This design was run with modified .lib files in place of the original ASAP7 PDK's. Gate delays, capacitances and power were changed (see the excerpt below), so these are not the results of the original ASAP7. The PDK's .lef, .gds and wire RC files are unchanged.

===== src/rtl/dram_stream_arbiter_pkg.sv =====
// Shared types and sizing for the DRAM read-channel arbiter.
package dram_stream_arbiter_pkg;
    localparam int NUM_PE  = 8;
    localparam int BEATS_W = 10;
    localparam int PE_W    = $clog2(NUM_PE);

    typedef enum logic {STREAM_INPUT, STREAM_FILTER} stream_type_t;
    typedef enum logic [1:0] {ARB_IDLE, ARB_CMD, ARB_STREAM, ARB_DONE} arb_state_t;

    typedef struct packed {
        logic [PE_W-1:0]    pe;
        stream_type_t       typ;
        logic [BEATS_W-1:0] beats;
    } burst_req_t;

    function automatic logic [PE_W-1:0] next_pe(input logic [PE_W-1:0] pe);
        return (pe == PE_W'(NUM_PE - 1)) ? '0 : pe + PE_W'(1);
    endfunction
endpackage


===== src/rtl/dram_stream_arbiter_if.sv =====
// PE request / DRAM command / beat steering bundle for the stream arbiter.
interface dram_stream_arbiter_if;
    import dram_stream_arbiter_pkg::*;

    logic [NUM_PE-1:0]              pe_req_valid;
    logic [NUM_PE-1:0]              pe_req_type;
    logic [NUM_PE-1:0][BEATS_W-1:0] pe_req_beats;
    logic [NUM_PE-1:0]              pe_req_ready;
    logic                           dram_cmd_valid;
    logic                           dram_cmd_ready;
    logic [PE_W-1:0]                dram_cmd_pe;
    logic                           dram_cmd_type;
    logic [BEATS_W-1:0]             dram_cmd_beats;
    logic                           dram_rd_valid;
    logic [NUM_PE-1:0]              iaram_wr_en;
    logic [NUM_PE-1:0]              weight_wr_en;
    logic [NUM_PE-1:0]              stream_input_finish;
    logic [NUM_PE-1:0]              stream_filter_finish;
    logic                           busy;
    logic                           protocol_err;

    modport master (
        input  pe_req_valid, pe_req_type, pe_req_beats, dram_cmd_ready, dram_rd_valid,
        output pe_req_ready, dram_cmd_valid, dram_cmd_pe, dram_cmd_type, dram_cmd_beats,
               iaram_wr_en, weight_wr_en, stream_input_finish, stream_filter_finish,
               busy, protocol_err
    );

    modport slave (
        output pe_req_valid, pe_req_type, pe_req_beats, dram_cmd_ready, dram_rd_valid,
        input  pe_req_ready, dram_cmd_valid, dram_cmd_pe, dram_cmd_type, dram_cmd_beats,
               iaram_wr_en, weight_wr_en, stream_input_finish, stream_filter_finish,
               busy, protocol_err
    );
endinterface


===== src/rtl/dram_stream_arbiter_rr_arbiter.sv =====
// Combinational round-robin pick: first request at or after ptr_i, wrapping.
module rr_arbiter #(
    parameter int N = 8,
    parameter int W = $clog2(N)
) (
    input  logic [N-1:0] req_i,
    input  logic [W-1:0] ptr_i,
    output logic [N-1:0] gnt_o,
    output logic [W-1:0] idx_o,
    output logic         any_o
);
    always_comb begin
        gnt_o = '0;
        idx_o = '0;
        any_o = |req_i;
        // Scan farthest-first so the closest request to ptr_i is written last and wins.
        for (int i = N - 1; i >= 0; i--) begin
            if (req_i[(int'(ptr_i) + i) % N]) idx_o = W'((int'(ptr_i) + i) % N);
        end
        if (any_o) gnt_o[idx_o] = 1'b1;
    end
endmodule


===== src/rtl/dram_stream_arbiter.sv =====
// Shares one DRAM read channel among NUM_PE requesters, one burst at a time.
module dram_stream_arbiter
    import dram_stream_arbiter_pkg::*;
(
    input  logic                 clk,
    input  logic                 rst,
    dram_stream_arbiter_if.master bus
);
    arb_state_t         state_q, state_d;
    logic [PE_W-1:0]    rr_ptr_q, rr_ptr_d;
    burst_req_t         cur_q, cur_d;
    logic [BEATS_W-1:0] cnt_q, cnt_d;
    logic               perr_q, perr_d;

    logic [NUM_PE-1:0]  gnt;
    logic [PE_W-1:0]    gnt_idx;
    logic               gnt_any;

    rr_arbiter #(.N(NUM_PE), .W(PE_W)) u_rr (
        .req_i (bus.pe_req_valid),
        .ptr_i (rr_ptr_q),
        .gnt_o (gnt),
        .idx_o (gnt_idx),
        .any_o (gnt_any)
    );

    always_ff @(posedge clk or negedge rst) begin
        if (!rst) begin
            state_q  <= ARB_IDLE;
            rr_ptr_q <= '0;
            cur_q    <= '0;
            cnt_q    <= '0;
            perr_q   <= 1'b0;
        end else begin
            state_q  <= state_d;
            rr_ptr_q <= rr_ptr_d;
            cur_q    <= cur_d;
            cnt_q    <= cnt_d;
            perr_q   <= perr_d;
        end
    end

    assign bus.dram_cmd_pe    = cur_q.pe;
    assign bus.dram_cmd_type  = cur_q.typ;
    assign bus.dram_cmd_beats = cur_q.beats;
    assign bus.busy           = (state_q != ARB_IDLE);
    assign bus.protocol_err   = perr_q;

    always_comb begin
        state_d                  = state_q;
        rr_ptr_d                 = rr_ptr_q;
        cur_d                    = cur_q;
        cnt_d                    = cnt_q;
        // Beats outside STREAM are dropped but latched as an error.
        perr_d                   = perr_q | (bus.dram_rd_valid && state_q != ARB_STREAM);
        bus.pe_req_ready         = '0;
        bus.dram_cmd_valid       = 1'b0;
        bus.iaram_wr_en          = '0;
        bus.weight_wr_en         = '0;
        bus.stream_input_finish  = '0;
        bus.stream_filter_finish = '0;

        case (state_q)
            ARB_IDLE: begin
                if (gnt_any) begin
                    bus.pe_req_ready = gnt & {NUM_PE{rst}};
                    cur_d.pe         = gnt_idx;
                    cur_d.typ        = stream_type_t'(bus.pe_req_type[gnt_idx]);
                    cur_d.beats      = bus.pe_req_beats[gnt_idx];
                    state_d          = (cur_d.beats == '0) ? ARB_DONE : ARB_CMD;
                end
            end
            ARB_CMD: begin
                bus.dram_cmd_valid = 1'b1;
                if (bus.dram_cmd_ready) begin
                    cnt_d   = cur_q.beats;
                    state_d = ARB_STREAM;
                end
            end
            ARB_STREAM: begin
                if (bus.dram_rd_valid) begin
                    if (cur_q.typ == STREAM_FILTER) bus.weight_wr_en[cur_q.pe] = 1'b1;
                    else                            bus.iaram_wr_en[cur_q.pe]  = 1'b1;
                    cnt_d = cnt_q - BEATS_W'(1);
                    if (cnt_q == BEATS_W'(1)) state_d = ARB_DONE;
                end
            end
            ARB_DONE: begin
                if (cur_q.typ == STREAM_FILTER) bus.stream_filter_finish[cur_q.pe] = 1'b1;
                else                            bus.stream_input_finish[cur_q.pe]  = 1'b1;
                rr_ptr_d = next_pe(cur_q.pe);
                state_d  = ARB_IDLE;
            end
            default: state_d = ARB_IDLE;
        endcase
    end
endmodule


===== src/flat_wrapper.sv =====
// flat-port wrapper written by rule: the top's interface ports become plain ports
module dram_stream_arbiter_flat import dram_stream_arbiter_pkg::*;
  (clk, rst, bus_pe_req_valid, bus_pe_req_type, bus_pe_req_beats, bus_dram_cmd_ready, bus_dram_rd_valid, bus_pe_req_ready, bus_dram_cmd_valid, bus_dram_cmd_pe, bus_dram_cmd_type, bus_dram_cmd_beats, bus_iaram_wr_en, bus_weight_wr_en, bus_stream_input_finish, bus_stream_filter_finish, bus_busy, bus_protocol_err);
  dram_stream_arbiter_if bus_i ();
  input  logic clk;
  input  logic rst;
  input wire logic [$bits(bus_i.pe_req_valid)-1:0] bus_pe_req_valid;
  input wire logic [$bits(bus_i.pe_req_type)-1:0] bus_pe_req_type;
  input wire logic [$bits(bus_i.pe_req_beats)-1:0] bus_pe_req_beats;
  input wire logic [$bits(bus_i.dram_cmd_ready)-1:0] bus_dram_cmd_ready;
  input wire logic [$bits(bus_i.dram_rd_valid)-1:0] bus_dram_rd_valid;
  output wire logic [$bits(bus_i.pe_req_ready)-1:0] bus_pe_req_ready;
  output wire logic [$bits(bus_i.dram_cmd_valid)-1:0] bus_dram_cmd_valid;
  output wire logic [$bits(bus_i.dram_cmd_pe)-1:0] bus_dram_cmd_pe;
  output wire logic [$bits(bus_i.dram_cmd_type)-1:0] bus_dram_cmd_type;
  output wire logic [$bits(bus_i.dram_cmd_beats)-1:0] bus_dram_cmd_beats;
  output wire logic [$bits(bus_i.iaram_wr_en)-1:0] bus_iaram_wr_en;
  output wire logic [$bits(bus_i.weight_wr_en)-1:0] bus_weight_wr_en;
  output wire logic [$bits(bus_i.stream_input_finish)-1:0] bus_stream_input_finish;
  output wire logic [$bits(bus_i.stream_filter_finish)-1:0] bus_stream_filter_finish;
  output wire logic [$bits(bus_i.busy)-1:0] bus_busy;
  output wire logic [$bits(bus_i.protocol_err)-1:0] bus_protocol_err;
  assign bus_i.pe_req_valid = bus_pe_req_valid;
  assign bus_i.pe_req_type = bus_pe_req_type;
  assign bus_i.pe_req_beats = bus_pe_req_beats;
  assign bus_i.dram_cmd_ready = bus_dram_cmd_ready;
  assign bus_i.dram_rd_valid = bus_dram_rd_valid;
  assign bus_pe_req_ready = bus_i.pe_req_ready;
  assign bus_dram_cmd_valid = bus_i.dram_cmd_valid;
  assign bus_dram_cmd_pe = bus_i.dram_cmd_pe;
  assign bus_dram_cmd_type = bus_i.dram_cmd_type;
  assign bus_dram_cmd_beats = bus_i.dram_cmd_beats;
  assign bus_iaram_wr_en = bus_i.iaram_wr_en;
  assign bus_weight_wr_en = bus_i.weight_wr_en;
  assign bus_stream_input_finish = bus_i.stream_input_finish;
  assign bus_stream_filter_finish = bus_i.stream_filter_finish;
  assign bus_busy = bus_i.busy;
  assign bus_protocol_err = bus_i.protocol_err;
  dram_stream_arbiter u_core (.clk(clk), .rst(rst), .bus(bus_i));
endmodule

===== config.mk =====
export PLATFORM = asap7
export DESIGN_NAME = dram_stream_arbiter_flat
export DESIGN_NICKNAME = d
export VERILOG_FILES = /design/src/rtl/dram_stream_arbiter_pkg.sv /design/src/rtl/dram_stream_arbiter_if.sv /design/src/rtl/dram_stream_arbiter_rr_arbiter.sv /design/src/rtl/dram_stream_arbiter.sv /design/src/flat_wrapper.sv
export SDC_FILE = /design/constraint.sdc
export NUM_CORES = 1
export LEC_CHECK = 0
export BUFFER_PORTS_ARGS = -buffer_cell BUFx4_ASAP7_75t_R
export CORE_ASPECT_RATIO = 1.4
export CORE_MARGIN = 2
export CORE_UTILIZATION = 45
export CORNER = TC
export DETAILED_ROUTE_END_ITERATION = 7
export GPL_TIMING_DRIVEN = 0
export PLACE_DENSITY_LB_ADDON = 0.3
export SLEW_MARGIN = 10
export SYNTH_ARGS = -nofsm -noshare
export SYNTH_HDL_FRONTEND = slang
export SYNTH_SLANG_ARGS = --single-unit
export TC_NLDM_LIB_FILES = /design/modified/asap7sc7p5t_AO_RVT_TT_nldm_211120.lib /design/modified/asap7sc7p5t_INVBUF_RVT_TT_nldm_220122.lib /design/modified/asap7sc7p5t_OA_RVT_TT_nldm_211120.lib /design/modified/asap7sc7p5t_SIMPLE_RVT_TT_nldm_211120.lib /design/modified/asap7sc7p5t_SEQ_RVT_TT_nldm_220123.lib

===== constraint.sdc =====
# times in ps, capacitances in fF
create_clock -name clk -period 540 [get_ports clk]
set_input_delay 54 -clock clk [delete_from_list [all_inputs] [get_ports clk]]
set_output_delay 54 -clock clk [all_outputs]
set_load 5 [all_outputs]

===== asap7_excerpts/config.mk =====
# From asap7/config.mk (excerpt)
# A value set with ?= is a default, which the design's own settings replace.
export DONT_USE_CELLS          = *x1p*_ASAP7* *xp*_ASAP7*
export DONT_USE_CELLS          += SDF* ICG*
export IO_PLACER_H             ?= M4
export IO_PLACER_V             ?= M5
export PLACE_DENSITY ?= 0.60
export MIN_ROUTING_LAYER       ?= M2
export MIN_CLK_ROUTING_LAYER   ?= M4
export MAX_ROUTING_LAYER       ?= M7

===== asap7_excerpts/tech.lef =====
# From asap7/lef/asap7_tech_1x_201209.lef (excerpt)
LAYER M1
  TYPE ROUTING ;
  DIRECTION VERTICAL ;
  PITCH 0.036 ;
  WIDTH 0.018 ;
END M1
LAYER M2
  TYPE ROUTING ;
  DIRECTION HORIZONTAL ;
  WIDTH 0.018 ;
  PITCH 0.045 0.036 ;
END M2
LAYER M3
  TYPE ROUTING ;
  DIRECTION VERTICAL ;
  PITCH 0.036 ;
  WIDTH 0.018 ;
END M3
LAYER M4
  TYPE ROUTING ;
  DIRECTION HORIZONTAL ;
  PITCH 0.048 ;
  WIDTH 0.024 ;
END M4
LAYER M5
  TYPE ROUTING ;
  DIRECTION VERTICAL ;
  PITCH 0.048 ;
  WIDTH 0.024 ;
END M5
LAYER M6
  TYPE ROUTING ;
  DIRECTION HORIZONTAL ;
  PITCH 0.064 ;
  WIDTH 0.032 ;
END M6
LAYER M7
  TYPE ROUTING ;
  DIRECTION VERTICAL ;
  PITCH 0.064 ;
  WIDTH 0.032 ;
  TYPE ROUTING ;
  DIRECTION VERTICAL ;
END M7
# From asap7/lef/asap7sc7p5t_28_R_1x_220121a.lef (excerpt)
SITE asap7sc7p5t
  CLASS CORE ;
  SIZE 0.054 BY 0.270 ;
END asap7sc7p5t

===== asap7_excerpts/setRC.tcl =====
# From asap7/setRC.tcl (excerpt)
# kohm/um and fF/um, for estimates until the routed wires are extracted.
set_layer_rc -layer M2 -resistance 4.62311E-02 -capacitance 1.84542E-01
set_layer_rc -layer M3 -resistance 3.63251E-02 -capacitance 1.53955E-01
set_layer_rc -layer M4 -resistance 2.03083E-02 -capacitance 1.89434E-01
set_layer_rc -layer M5 -resistance 1.93005E-02 -capacitance 1.71593E-01
set_layer_rc -layer M6 -resistance 1.18619E-02 -capacitance 1.76146E-01
set_layer_rc -layer M7 -resistance 1.25311E-02 -capacitance 1.47030E-01
set_wire_rc -signal -resistance 3.23151E-02 -capacitance 1.73323E-01
set_wire_rc -clock -resistance 5.13971E-02 -capacitance 1.44549E-01

===== asap7_excerpts/modified/cells.lib =====
/* Modified .lib (not the original ASAP7 values) */
/* Excerpt of the modified library that the flow read. It holds, for a selection of cell families,
   the type with the most total area after synthesis of run 1. It also covers part of the worst
   setup path after layout of run 1. Some of that path's arcs have their delay table, with only the
   index points near the path's slews and loads. Of an arc's conditions, only those that set its
   delay on the path are kept. The other tables are samples, cut to their first index points. All
   files have the units and conditions of the first. Other cells, attributes and tables are omitted.
   */
/* /design/modified/asap7sc7p5t_AO_RVT_TT_nldm_211120.lib (modified) */
library (asap7sc7p5t_AO_RVT_TT_nldm_211120) {
  delay_model : table_lookup;
  capacitive_load_unit (1,ff);
  leakage_power_unit : "1pW";
  time_unit : "1ps";
  voltage_unit : "1V";
  nom_voltage : 0.7;
  lu_table_template (delay_template_7x7_x1) {
    variable_1 : input_net_transition;
    variable_2 : total_output_net_capacitance;
  }
  power_lut_template (power_template_7x7_x1) {
    variable_1 : input_transition_time;
    variable_2 : total_output_net_capacitance;
  }
  cell (AO21x1_ASAP7_75t_R) {
    area : 0.08748;
    leakage_power () {
      value : 107.986;
    }
    pin (Y) {
      direction : output;
      function : "(A1 * A2) + (B)";
      internal_power () {
        related_pin : "B";
        when : "(!A1 * !A2)";
        rise_power (power_template_7x7_x1) {
          index_1 ("5, 10");
          index_2 ("0.72, 1.44");
          values ( \
            "0.117244, 0.121946", \
            "0.112418, 0.116855" \
          );
        }
      }
    }
    pin (A1) {
      direction : input;
      capacitance : 0.739513;
    }
    pin (A2) {
      direction : input;
      capacitance : 0.758127;
    }
    pin (B) {
      direction : input;
      capacitance : 0.75908;
    }
  }
  cell (AO221x1_ASAP7_75t_R) {
    area : 0.1458;
    pin (Y) {
      direction : output;
      function : "(A1 * A2) + (B1 * B2) + (C)";
      timing () {
        related_pin : "A2";
        timing_sense : positive_unate;
        timing_type : combinational;
        when : "(A1 * B1 * !B2 * !C)";
        cell_fall (delay_template_7x7_x1) {
          index_1 ("10, 20");
          index_2 ("1.44, 2.88");
          values ( \
            "25.7447, 30.1996", \
            "27.4189, 31.8826" \
          );
        }
      }
    }
    pin (A1) {
      direction : input;
      capacitance : 0.62764;
    }
    pin (A2) {
      direction : input;
      capacitance : 0.582016;
    }
    pin (B1) {
      direction : input;
      capacitance : 0.688722;
    }
    pin (B2) {
      direction : input;
      capacitance : 0.644989;
    }
    pin (C) {
      direction : input;
      capacitance : 0.640605;
    }
  }
}
/* /design/modified/asap7sc7p5t_INVBUF_RVT_TT_nldm_220122.lib (modified) */
library (asap7sc7p5t_INVBUF_RVT_TT_nldm_211120) {
  lu_table_template (delay_template_7x7_x1) {
    variable_1 : input_net_transition;
    variable_2 : total_output_net_capacitance;
  }
  cell (BUFx2_ASAP7_75t_R) {
    area : 0.0729;
    leakage_power () {
      value : 98.2267;
    }
    pin (Y) {
      direction : output;
      function : "A";
    }
    pin (A) {
      direction : input;
      capacitance : 0.747991;
    }
  }
  cell (BUFx4_ASAP7_75t_R) {
    area : 0.10206;
    pin (Y) {
      direction : output;
      function : "A";
      timing () {
        related_pin : "A";
        timing_sense : positive_unate;
        timing_type : combinational;
        cell_rise (delay_template_7x7_x1) {
          index_1 ("5, 10, 20");
          index_2 ("2.88, 5.76, 11.52");
          values ( \
            "19.7197, 22.8943, 28.3105", \
            "21.0893, 24.4033, 29.7429", \
            "24.051, 27.2119, 32.6178" \
          );
        }
      }
    }
    pin (A) {
      direction : input;
      capacitance : 0.754251;
    }
  }
  cell (INVx1_ASAP7_75t_R) {
    area : 0.04374;
    leakage_power () {
      value : 49.1124;
    }
    pin (Y) {
      direction : output;
      function : "!A";
    }
    pin (A) {
      direction : input;
      capacitance : 0.867899;
    }
  }
  cell (INVx2_ASAP7_75t_R) {
    area : 0.05832;
    pin (Y) {
      direction : output;
      function : "!A";
      timing () {
        related_pin : "A";
        timing_sense : negative_unate;
        timing_type : combinational;
        cell_rise (delay_template_7x7_x1) {
          index_1 ("10, 20, 40");
          index_2 ("2.88, 5.76, 11.52");
          values ( \
            "7.60743, 11.5197, 19.2928", \
            "10.0771, 14.1307, 21.8368", \
            "13.6568, 18.9116, 26.9281" \
          );
        }
      }
    }
    pin (A) {
      direction : input;
      capacitance : 1.66993;
    }
  }
}
/* /design/modified/asap7sc7p5t_OA_RVT_TT_nldm_211120.lib (modified) */
library (asap7sc7p5t_OA_RVT_TT_nldm_211120) {
  lu_table_template (delay_template_7x7_x1) {
    variable_1 : input_net_transition;
    variable_2 : total_output_net_capacitance;
  }
  cell (OA21x2_ASAP7_75t_R) {
    area : 0.10206;
    leakage_power () {
      value : 142.258;
    }
    pin (Y) {
      direction : output;
      function : "(A1 * B) + (A2 * B)";
      timing () {
        related_pin : "A2";
        timing_sense : positive_unate;
        timing_type : combinational;
        cell_rise (delay_template_7x7_x1) {
          index_1 ("10, 20");
          index_2 ("1.44, 2.88, 5.76");
          values ( \
            "22.1785, 25.889, 32.3126", \
            "25.3323, 29.0768, 35.4941" \
          );
        }
      }
    }
    pin (A1) {
      direction : input;
      capacitance : 0.771011;
    }
    pin (A2) {
      direction : input;
      capacitance : 0.812998;
    }
    pin (B) {
      direction : input;
      capacitance : 0.795989;
    }
  }
}
/* /design/modified/asap7sc7p5t_SIMPLE_RVT_TT_nldm_211120.lib (modified) */
library (asap7sc7p5t_SIMPLE_RVT_TT_nldm_211120) {
  lu_table_template (delay_template_7x7_x1) {
    variable_1 : input_net_transition;
    variable_2 : total_output_net_capacitance;
  }
  power_lut_template (power_template_7x7_x1) {
    variable_1 : input_transition_time;
    variable_2 : total_output_net_capacitance;
  }
  cell (AND2x2_ASAP7_75t_R) {
    area : 0.08748;
    leakage_power () {
      value : 164.765;
    }
    pin (Y) {
      direction : output;
      function : "(A * B)";
      timing () {
        related_pin : "A";
        timing_sense : positive_unate;
        timing_type : combinational;
        cell_fall (delay_template_7x7_x1) {
          index_1 ("20, 40, 80");
          index_2 ("1.44, 2.88");
          values ( \
            "20.5899, 23.1105", \
            "25.9688, 28.562", \
            "34.0278, 36.8123" \
          );
        }
      }
      internal_power () {
        related_pin : "B";
        rise_power (power_template_7x7_x1) {
          index_1 ("5, 10");
          index_2 ("1.44, 2.88");
          values ( \
            "0.227626, 0.237931", \
            "0.22323, 0.233422" \
          );
        }
      }
    }
    pin (A) {
      direction : input;
      capacitance : 0.488159;
    }
    pin (B) {
      direction : input;
      capacitance : 0.531585;
    }
  }
  cell (NAND2x1_ASAP7_75t_R) {
    area : 0.08748;
    leakage_power () {
      value : 61.1278;
    }
    pin (Y) {
      direction : output;
      function : "(!A) + (!B)";
      timing () {
        related_pin : "A";
        timing_sense : negative_unate;
        timing_type : combinational;
        cell_rise (delay_template_7x7_x1) {
          index_1 ("5, 10, 20");
          index_2 ("0.72, 1.44, 2.88");
          values ( \
            "9.33939, 12.0072, 17.2105", \
            "10.8833, 13.6386, 18.8246", \
            "14.1756, 16.879, 22.1293" \
          );
        }
      }
    }
    pin (A) {
      direction : input;
      capacitance : 1.01989;
    }
    pin (B) {
      direction : input;
      capacitance : 1.02004;
    }
  }
  cell (NOR2x1_ASAP7_75t_R) {
    area : 0.08748;
    leakage_power () {
      value : 99.296;
    }
    pin (Y) {
      direction : output;
      function : "(!A * !B)";
      timing () {
        related_pin : "A";
        timing_sense : negative_unate;
        timing_type : combinational;
        cell_rise (delay_template_7x7_x1) {
          index_1 ("5, 10, 20");
          index_2 ("0.72, 1.44");
          values ( \
            "9.68598, 12.614", \
            "11.2552, 14.2064", \
            "13.7466, 17.0305" \
          );
        }
      }
    }
    pin (A) {
      direction : input;
      capacitance : 1.01137;
    }
    pin (B) {
      direction : input;
      capacitance : 1.02735;
    }
  }
  cell (OR3x1_ASAP7_75t_R) {
    area : 0.08748;
    leakage_power () {
      value : 141.265;
    }
    pin (Y) {
      direction : output;
      function : "(A) + (B) + (C)";
      timing () {
        related_pin : "A";
        timing_sense : positive_unate;
        timing_type : combinational;
        cell_rise (delay_template_7x7_x1) {
          index_1 ("5, 10");
          index_2 ("0.72, 1.44, 2.88");
          values ( \
            "9.44634, 11.6191, 15.7483", \
            "10.6361, 12.8048, 16.9405" \
          );
        }
      }
    }
    pin (A) {
      direction : input;
      capacitance : 0.697981;
    }
    pin (B) {
      direction : input;
      capacitance : 0.652613;
    }
    pin (C) {
      direction : input;
      capacitance : 0.652951;
    }
  }
  cell (TIEHIx1_ASAP7_75t_R) {
    area : 0.04374;
    leakage_power () {
      value : 1.22757;
    }
    pin (H) {
      direction : output;
      function : "1";
    }
  }
  cell (XNOR2x2_ASAP7_75t_R) {
    area : 0.16038;
    leakage_power () {
      value : 177.403;
    }
    pin (Y) {
      direction : output;
      function : "(A * B) + (!A * !B)";
      timing () {
        related_pin : "A";
        timing_sense : positive_unate;
        timing_type : combinational;
        when : "B";
        cell_rise (delay_template_7x7_x1) {
          index_1 ("5, 10, 20");
          index_2 ("1.44, 2.88, 5.76");
          values ( \
            "25.6957, 30.0322, 37.4794", \
            "27.0505, 31.3865, 38.8352", \
            "29.6885, 34.0101, 41.431" \
          );
        }
      }
    }
    pin (A) {
      direction : input;
      capacitance : 1.19637;
    }
    pin (B) {
      direction : input;
      capacitance : 1.15663;
    }
  }
}
/* /design/modified/asap7sc7p5t_SEQ_RVT_TT_nldm_220123.lib (modified) */
library (asap7sc7p5t_SEQ_RVT_TT_nldm_220123) {
  lu_table_template (delay_template_7x7) {
    variable_1 : input_net_transition;
    variable_2 : total_output_net_capacitance;
  }
  power_lut_template (passive_power_template_7x1) {
    variable_1 : input_transition_time;
  }
  cell (DFFASRHQNx1_ASAP7_75t_R) {
    area : 0.37908;
    leakage_power () {
      value : 222.187;
    }
    pin (QN) {
      direction : output;
      function : "IQN";
      timing () {
        related_pin : "CLK";
        timing_sense : non_unate;
        timing_type : rising_edge;
        cell_fall (delay_template_7x7) {
          index_1 ("10, 20, 40");
          index_2 ("5.76, 11.52");
          values ( \
            "51.8959, 65.5162", \
            "54.0148, 67.6362", \
            "57.5879, 71.219" \
          );
        }
      }
    }
    pin (CLK) {
      direction : input;
      capacitance : 0.444383;
      internal_power () {
        when : "(!D * !RESETN * !SETN * !QN)";
        rise_power (passive_power_template_7x1) {
          index_1 ("5, 10, 20");
          values ( \
            "0.368479, 0.364469, 0.357735" \
          );
        }
      }
    }
    pin (D) {
      direction : input;
      capacitance : 0.539212;
    }
    pin (RESETN) {
      direction : input;
      capacitance : 0.710198;
    }
    pin (SETN) {
      direction : input;
      capacitance : 1.03627;
    }
    ff (IQN,IQNN) {
      clear : "!SETN";
      clocked_on : "CLK";
      next_state : "!D";
      preset : "!RESETN";
    }
  }
}

Results with the modified .lib:
# Use of the excerpt's cells after synthesis of run 1
# synth_cell_usage
lib_cell,count,total_area_um2
DFFASRHQNx1,30,11.372
AO21x1,74,6.474
AND2x2,73,6.386
OA21x2,44,4.491
OR3x1,44,3.849
BUFx2,52,3.791
NOR2x1,25,2.187
NAND2x1,23,2.012
AO221x1,11,1.604
INVx1,34,1.487
XNOR2x2,5,0.802
INVx2,1,0.058
TIEHIx1,1,0.044
other types (27),268,31.857
all cells,685,76.414

# Slew, load and delay along the final worst setup path of run 1
# Loads are pin plus wire capacitance. Wire resistance can move a delay away from a plain table lookup.
# layout_path_start
path_kind,reg2out
launch_clock_arrival_ps,46.2
# layout_arcs
lib_cell,arc,edges,wire_delay_in_ps,in_slew_ps,fanout,load_fF,arc_delay_ps,t_out_ps
DFFASRHQNx1,CLK -> QN,rise -> fall,0.0,16.7,7,8.64,58.1,104.3
BUFx6f,A -> Y,fall -> fall,3.6,52.9,10,11.48,29.5,137.3
INVx2,A -> Y,fall -> rise,0.7,16.9,9,9.42,17.9,155.9
AO21x1,A1 -> Y,rise -> rise,0.6,31.0,3,3.19,24.2,180.7
AOI221x1,A1 -> Y,rise -> fall,0.3,24.9,4,3.28,27.6,208.6
AND2x2,A -> Y,fall -> fall,0.4,41.2,2,2.19,27.5,236.5
AO221x1,A2 -> Y,fall -> fall,0.2,11.0,1,1.98,27.5,264.2
BUFx6f,A -> Y,fall -> fall,0.2,15.9,9,9.82,20.0,284.4
AOI21x1,A2 -> Y,fall -> rise,0.7,14.5,10,10.23,36.7,321.8
BUFx6f,A -> Y,rise -> rise,1.1,74.2,10,8.03,28.5,351.4
OA21x2,A2 -> Y,rise -> rise,0.4,15.5,7,5.55,33.1,384.9
AND4x1,B -> Y,rise -> rise,1.1,31.5,1,1.08,29.0,414.9
BUFx4,A -> Y,rise -> rise,0.1,15.1,1,5.25,25.0,440.0
# layout_path_end
arrival_ps,440.6
t_required_ps,486.0
path_slack_ps,45.4

Results with the modified .lib:
==> results of run 1 <==
==> layer usage <==
metal | global-route usage, % | wire, µm | up-vias
M7 | 0.0762 | 1 | -
M5 | 4.31 | 173 | 2
M1 | - | - | 2937
M6 | 0 | 0 | 2
M3 | 21.3 | 1270 | 584
M4 | 2.55 | 266 | 135
M2 | 18.9 | 759 | 4126
==> worst max-delay path: cells and delay by family (launching register included) <==
kind	cells	cell delay (ps)
AND/OR/NAND/NOR	2	56
AO/OA/AOI/OAI	5	149
buffers and inverters	5	121
flip-flops	1	58
==> through the flow <==
step	utilization [%]	hold slack, ps	area [µm²]
CTS	59.3	26.1	97.7
detailed placement	58.7	39.3	96.9
global route	59.3	24.2	97.7
finish	59.3	24.6	97.7
global placement	58.7	38.7	96.9
floorplan	-	37.5	77.7
==> cells in the mapped netlist, types with 2 or more instances <==
master	number	share of area (%)
OA21x2	44	5.9
AO32x1	14	2.1
OAI22x1	6	1.1
AND2x4	3	0.57
NOR3x1	4	0.84
BUFx2	52	5.0
OR2x2	4	0.46
INVx1	34	1.9
AO211x2	10	3.1
AOI211x1	10	2.3
OR5x1	10	1.5
AO21x1	74	8.5
AO21x2	2	0.27
NOR2x1	25	2.9
BUFx3	5	0.57
DFFASRHQNx1	30	15
NAND2x1	23	2.6
AOI21x1	12	1.8
AOI221x1	4	1.1
OAI21x1	6	0.92
XOR2x2	2	0.42
AND4x1	57	7.6
XNOR2x2	5	1.0
OA211x2	21	3.2
AO22x1	4	0.69
NAND3x1	2	0.42
AOI22x1	7	1.3
OR3x1	44	5.0
OA22x2	2	0.38
AND3x1	62	7.1
OA31x2	3	0.86
AO221x1	11	2.1
BUFx6f	7	1.3
AND2x2	73	8.4
OR4x1	8	1.1
==> registers in the layout, summed over array words and instances, names as in the netlist <==
register                   count
u_core.cnt_q                  10
u_core.bus.dram_cmd_beats     10
u_core.bus.dram_cmd_type       1
u_core.bus.protocol_err        1
u_core.bus.dram_cmd_pe         3
u_core.rr_ptr_q                3
u_core.state_q                 2
==> layout make-up <==
class	count	area [µm²]	share of cell area [%]
Multi-Input combinational cell	555	58.2	59.6
Timing Repair Buffer	156	15.9	16.3
Sequential cell	30	11.4	11.6
Buffer	64	5.25	5.37
Tap cell	112	3.27	3.34
Inverter	35	1.55	1.58
Tie cell	30	1.31	1.34
Clock buffer	7	0.787	0.806
Clock inverter	1	0.0729	0.0746
==> path summary, 6_finish.rpt <==
path	start	end	slack, ps	cells past startpoint
max in group asynchronous	rst	u_core.bus.dram_cmd_beats[9]	492	1
max	u_core.rr_ptr_q[1]	bus_pe_req_ready[3]	45	12
min	rst	u_core.rr_ptr_q[2]	25	1
min reg2reg	u_core.bus.dram_cmd_beats[6]	u_core.bus.dram_cmd_beats[6]	39	1
max reg2reg	u_core.rr_ptr_q[1]	u_core.state_q[1]	105	14
min in group clk	bus_dram_rd_valid	u_core.bus.protocol_err	33	2
==> kinds of logic after synthesis <==
kind of cell	Yosys count	synth area share, %
AND/OR/NAND/NOR	317	38.8
AO/OA/AOI/OAI	231	35.9
buffers and inverters	99	8.89
flip-flops	30	14.9
XOR/XNOR	7	1.47
other	1	0.0572
==> flow_summary.json, run 1 <==
{
  "ant_nets": 0,
  "drt_pass1_iterations": 4,
  "cp.arrival_ps": 441,
  "drt-total-wl_mm": 2.47,
  "ys_async_sr_fraction_pct": 100,
  "timing.fmax_ghz": 2.02,
  "syn_avg_cell_area_um2": 0.112,
  "place.gp.congestion": 0.596,
  "holdCritPathClass": "input port to asynchronous set/reset pin",
  "period_share_pct": 91.6,
  "path_clk_slew_ps": 17,
  "dp.final_hpwl_mm": 2.04,
  "timing.critical_path.cells": "BUFx6f -> INVx2 -> AO21x1 -> AOI221x1 -> AND2x2 -> AO221x1 -> BUFx6f -> AOI21x1 -> BUFx6f -> OA21x2 -> AND4x1 -> BUFx4",
  "design.die.area_um2": 292,
  "cp-end-kind": "output pin",
  "die_x_um": 15.0,
  "grt_pass1_wl_mm": 3.76,
  "status": "finished clean",
  "postSynthCellCount": 685,
  "grt_usage_pct": 9.74,
  "setup_violations": 0,
  "cts_setup_buffers": 0,
  "critPathLaunchType": "flop",
  "seq_area_frac_synth_pct": 14.9,
  "fin_crit_ps": 495,
  "first_iter_violations": 248,
  "critPathKind": "flop to output pin",
  "maxCapViolations": 0,
  "start_util_pct": 46.3,
  "ys_warn_count": 1,
  "clock-root-buffer": "BUFx4",
  "core_um2": 165,
  "grt_pass1_vias": 7221,
  "cts_buffer_depth": 2,
  "grt_start_max_net_pins": 39,
  "nets": 977,
  "mostFrequentLayoutCell": "BUFx4",
  "areaGrowthSynthToFinish_pct": 27.9,
  "stdcell_count": 990,
  "setup_ws_ps": 45.4,
  "cts.sinks": 30,
  "fillers": 1010,
  "clk_latency_ps": 46,
  "netlist_area_um2": 76.4,
  "fin_tns_setup_ps": 0,
  "ys_types": 40,
  "cts_resized": 0,
  "numCtsBuffers": 5,
  "num_io_pins": 157,
  "finalHoldViolations": 0,
  "crit_required_ps": 486,
  "grt_overflow": 0,
  "drv_slew": 0,
  "final_layout_size_suffix_gt1_share_pct": 45.6,
  "rsz0062_at_grt": "no",
  "crit_top_cell": "BUFx6f",
  "path_max_fanout": 10,
  "slew_headroom_pct": 73.5,
  "port_buffers": 156,
  "wl_per_cell_um": 2.49,
  "cts_tree": "done",
  "slowest_delay_ps": 58,
  "viasPerCell": 7.86,
  "tightest_slew_ps": 84.7,
  "htreeDepth": 2,
  "ys.flop_type": "DFFASRHQNx1",
  "clock_skew_ps": 2.61,
  "postCtsHoldBufs": 0,
  "placement_rows": 56,
  "vias": 7786,
  "num_antenna_cells": 0,
  "cp_slowest_cell": "DFFASRHQNx1",
  "place_ws_ps": 101,
  "drc": 0,
  "mostFrequentLayoutCells": "BUFx4 (161), AO21x1 (74), AND2x2 (73)",
  "die_h_um": 19.4,
  "ys_seq_elements": 30,
  "dp_cells": 982
}
Power of run 1 is left out: the tool's default activity adds up to more than one toggle a clock period on the data nets, which glitch-free logic cannot reach.
==> run 2, diff against run 1 <==
--- a/config.mk
+++ b/config.mk
@@ -6,7 +6,6 @@
 export NUM_CORES = 1
 export LEC_CHECK = 0
 export BUFFER_PORTS_ARGS = -buffer_cell BUFx4_ASAP7_75t_R
-export CORE_ASPECT_RATIO = 1.4
 export CORE_MARGIN = 2
 export CORE_UTILIZATION = 45
 export CORNER = TC
Results with the modified .lib:
==> run 2 against run 1 <==
  * First-iteration DRC count decreased by 36%
  * Hold slack improved by 0.52 ps
  * Maximum frequency increased by 0.29%
  * Count of clock-buffer cells in the layout rose by 1
  * Die area is 0.50% lower
  * Largest cell class unchanged
==> flow_summary.json, run 2 (same netlist as run 1, synthesis figures left out) <==
{
  "place.gp.congestion": 0.617,
  "timing.fmax_ghz": 2.03,
  "grt_overflow": 0,
  "crit_required_ps": 486,
  "nets": 977,
  "path_clk_slew_ps": 16,
  "placement_rows": 47,
  "drt_pass1_iterations": 4,
  "grt_pass1_vias": 6962,
  "critPathLaunchType": "flop",
  "cts_resized": 0,
  "fin_tns_setup_ps": 0,
  "vias": 7678,
  "mostFrequentLayoutCells": "BUFx4 (161), AO21x1 (74), AND2x2 (73)",
  "die_x_um": 17.0,
  "cp.arrival_ps": 439,
  "cts_setup_buffers": 0,
  "drc": 0,
  "rsz0062_at_grt": "no",
  "cp_slowest_cell": "DFFASRHQNx1",
  "clock_skew_ps": 2.47,
  "slew_headroom_pct": 74.8,
  "start_util_pct": 46.5,
  "dp.final_hpwl_mm": 1.98,
  "worstPathBufferInverterCount": 5,
  "period_share_pct": 91.3,
  "postCtsHoldBufs": 0,
  "final_area_um2": 97.2,
  "grt_usage_pct": 9.57,
  "num_antenna_cells": 0,
  "status": "finished clean",
  "final_layout_size_suffix_gt1_share_pct": 45.6,
  "core_um2": 164,
  "clock-root-buffer": "BUFx4",
  "finalHoldViolations": 0,
  "tightest_slew_ps": 80.8,
  "drt-total-wl_mm": 2.39,
  "crit_top_cell": "BUFx6f",
  "holdCritPathClass": "input port to asynchronous set/reset pin",
  "cp-end-kind": "output pin",
  "path_max_fanout": 10,
  "htreeDepth": 2,
  "mostFrequentLayoutCell": "BUFx4",
  "areaGrowthSynthToFinish_pct": 27.2,
  "cts_tree": "done",
  "drv_slew": 0,
  "design.die.area_um2": 290,
  "die_h_um": 17.0,
  "cts.sinks": 30,
  "critPathKind": "flop to output pin",
  "grt_start_max_net_pins": 39,
  "first_iter_violations": 159,
  "wl_per_cell_um": 2.46,
  "num_io_pins": 157,
  "grt_pass1_wl_mm": 3.60,
  "maxCapViolations": 0,
  "numCtsBuffers": 5,
  "timing.critical_path.cells": "BUFx6f -> INVx2 -> AO21x2 -> AOI221x1 -> AND2x2 -> AO221x1 -> BUFx6f -> AOI21x1 -> BUFx6f -> OA21x2 -> AND4x1 -> BUFx4",
  "clk_latency_ps": 46,
  "cp_top_family": "compound AO/OA/AOI/OAI gates",
  "postPlaceCellArea_um2": 96.3,
  "viasPerCell": 7.90,
  "cts_buffer_depth": 2,
  "fin_crit_ps": 493,
  "ant_nets": 0,
  "slowest_delay_ps": 60,
  "setup_violations": 0,
  "port_buffers": 156
}
## run 2: path summary, 6_finish.rpt
| check | from | end | slack (ps) | cells after the start |
|---|---|---|---|---|
| setup / recovery | u_core.rr_ptr_q[1] | bus_pe_req_ready[1] | 47 | 12 |
| hold / removal | rst | u_core.cnt_q[2] | 25 | 1 |
| setup reg to reg | u_core.rr_ptr_q[1] | u_core.state_q[1] | 105 | 15 |
| hold reg to reg | u_core.bus.dram_cmd_beats[6] | u_core.bus.dram_cmd_beats[6] | 40 | 1 |
| max in group asynchronous | rst | u_core.cnt_q[7] | 493 | 1 |
| min in group clk | bus_dram_rd_valid | u_core.bus.protocol_err | 35 | 2 |
## run 2: through the flow
| step | cells | setup WS [ps] | hold slack [ps] | util, % |
|---|---|---|---|---|
| floorplan | 714 | 143 | 37.5 | - |
| global placement | 964 | 98.4 | 39.1 | 58.6 |
| detailed placement | 964 | 100 | 39.9 | 58.6 |
| CTS | 972 | 49.1 | 27.4 | 59.1 |
| global route | 972 | 30.8 | 26.8 | 59.1 |
| finish | 972 | 46.8 | 25.1 | 59.1 |
## run 2: final cells by class
cell class / instances / area [µm²]
buffer: 64 / 5.25
clock buffer: 8 / 0.816
fill: 993 / 67.3
inverter: 35 / 1.55
multi-input combinational: 555 / 58.2
sequential: 30 / 11.4
tap: 94 / 2.74
tie: 30 / 1.31
timing repair buffer: 156 / 15.9
## run 2: per-layer routing
metal / part of all wire (%) / wire length (µm) / track usage [%]
M2: 34 / 801 / 20.8
M3: 47 / 1130 / 19.6
M4: 13 / 301 / 2.49
M5: 6.3 / 151 / 3.37
M6: 0 / 0 / 0
M7: 0.17 / 4 / 0.159
Power of run 2 is left out for the same reason.
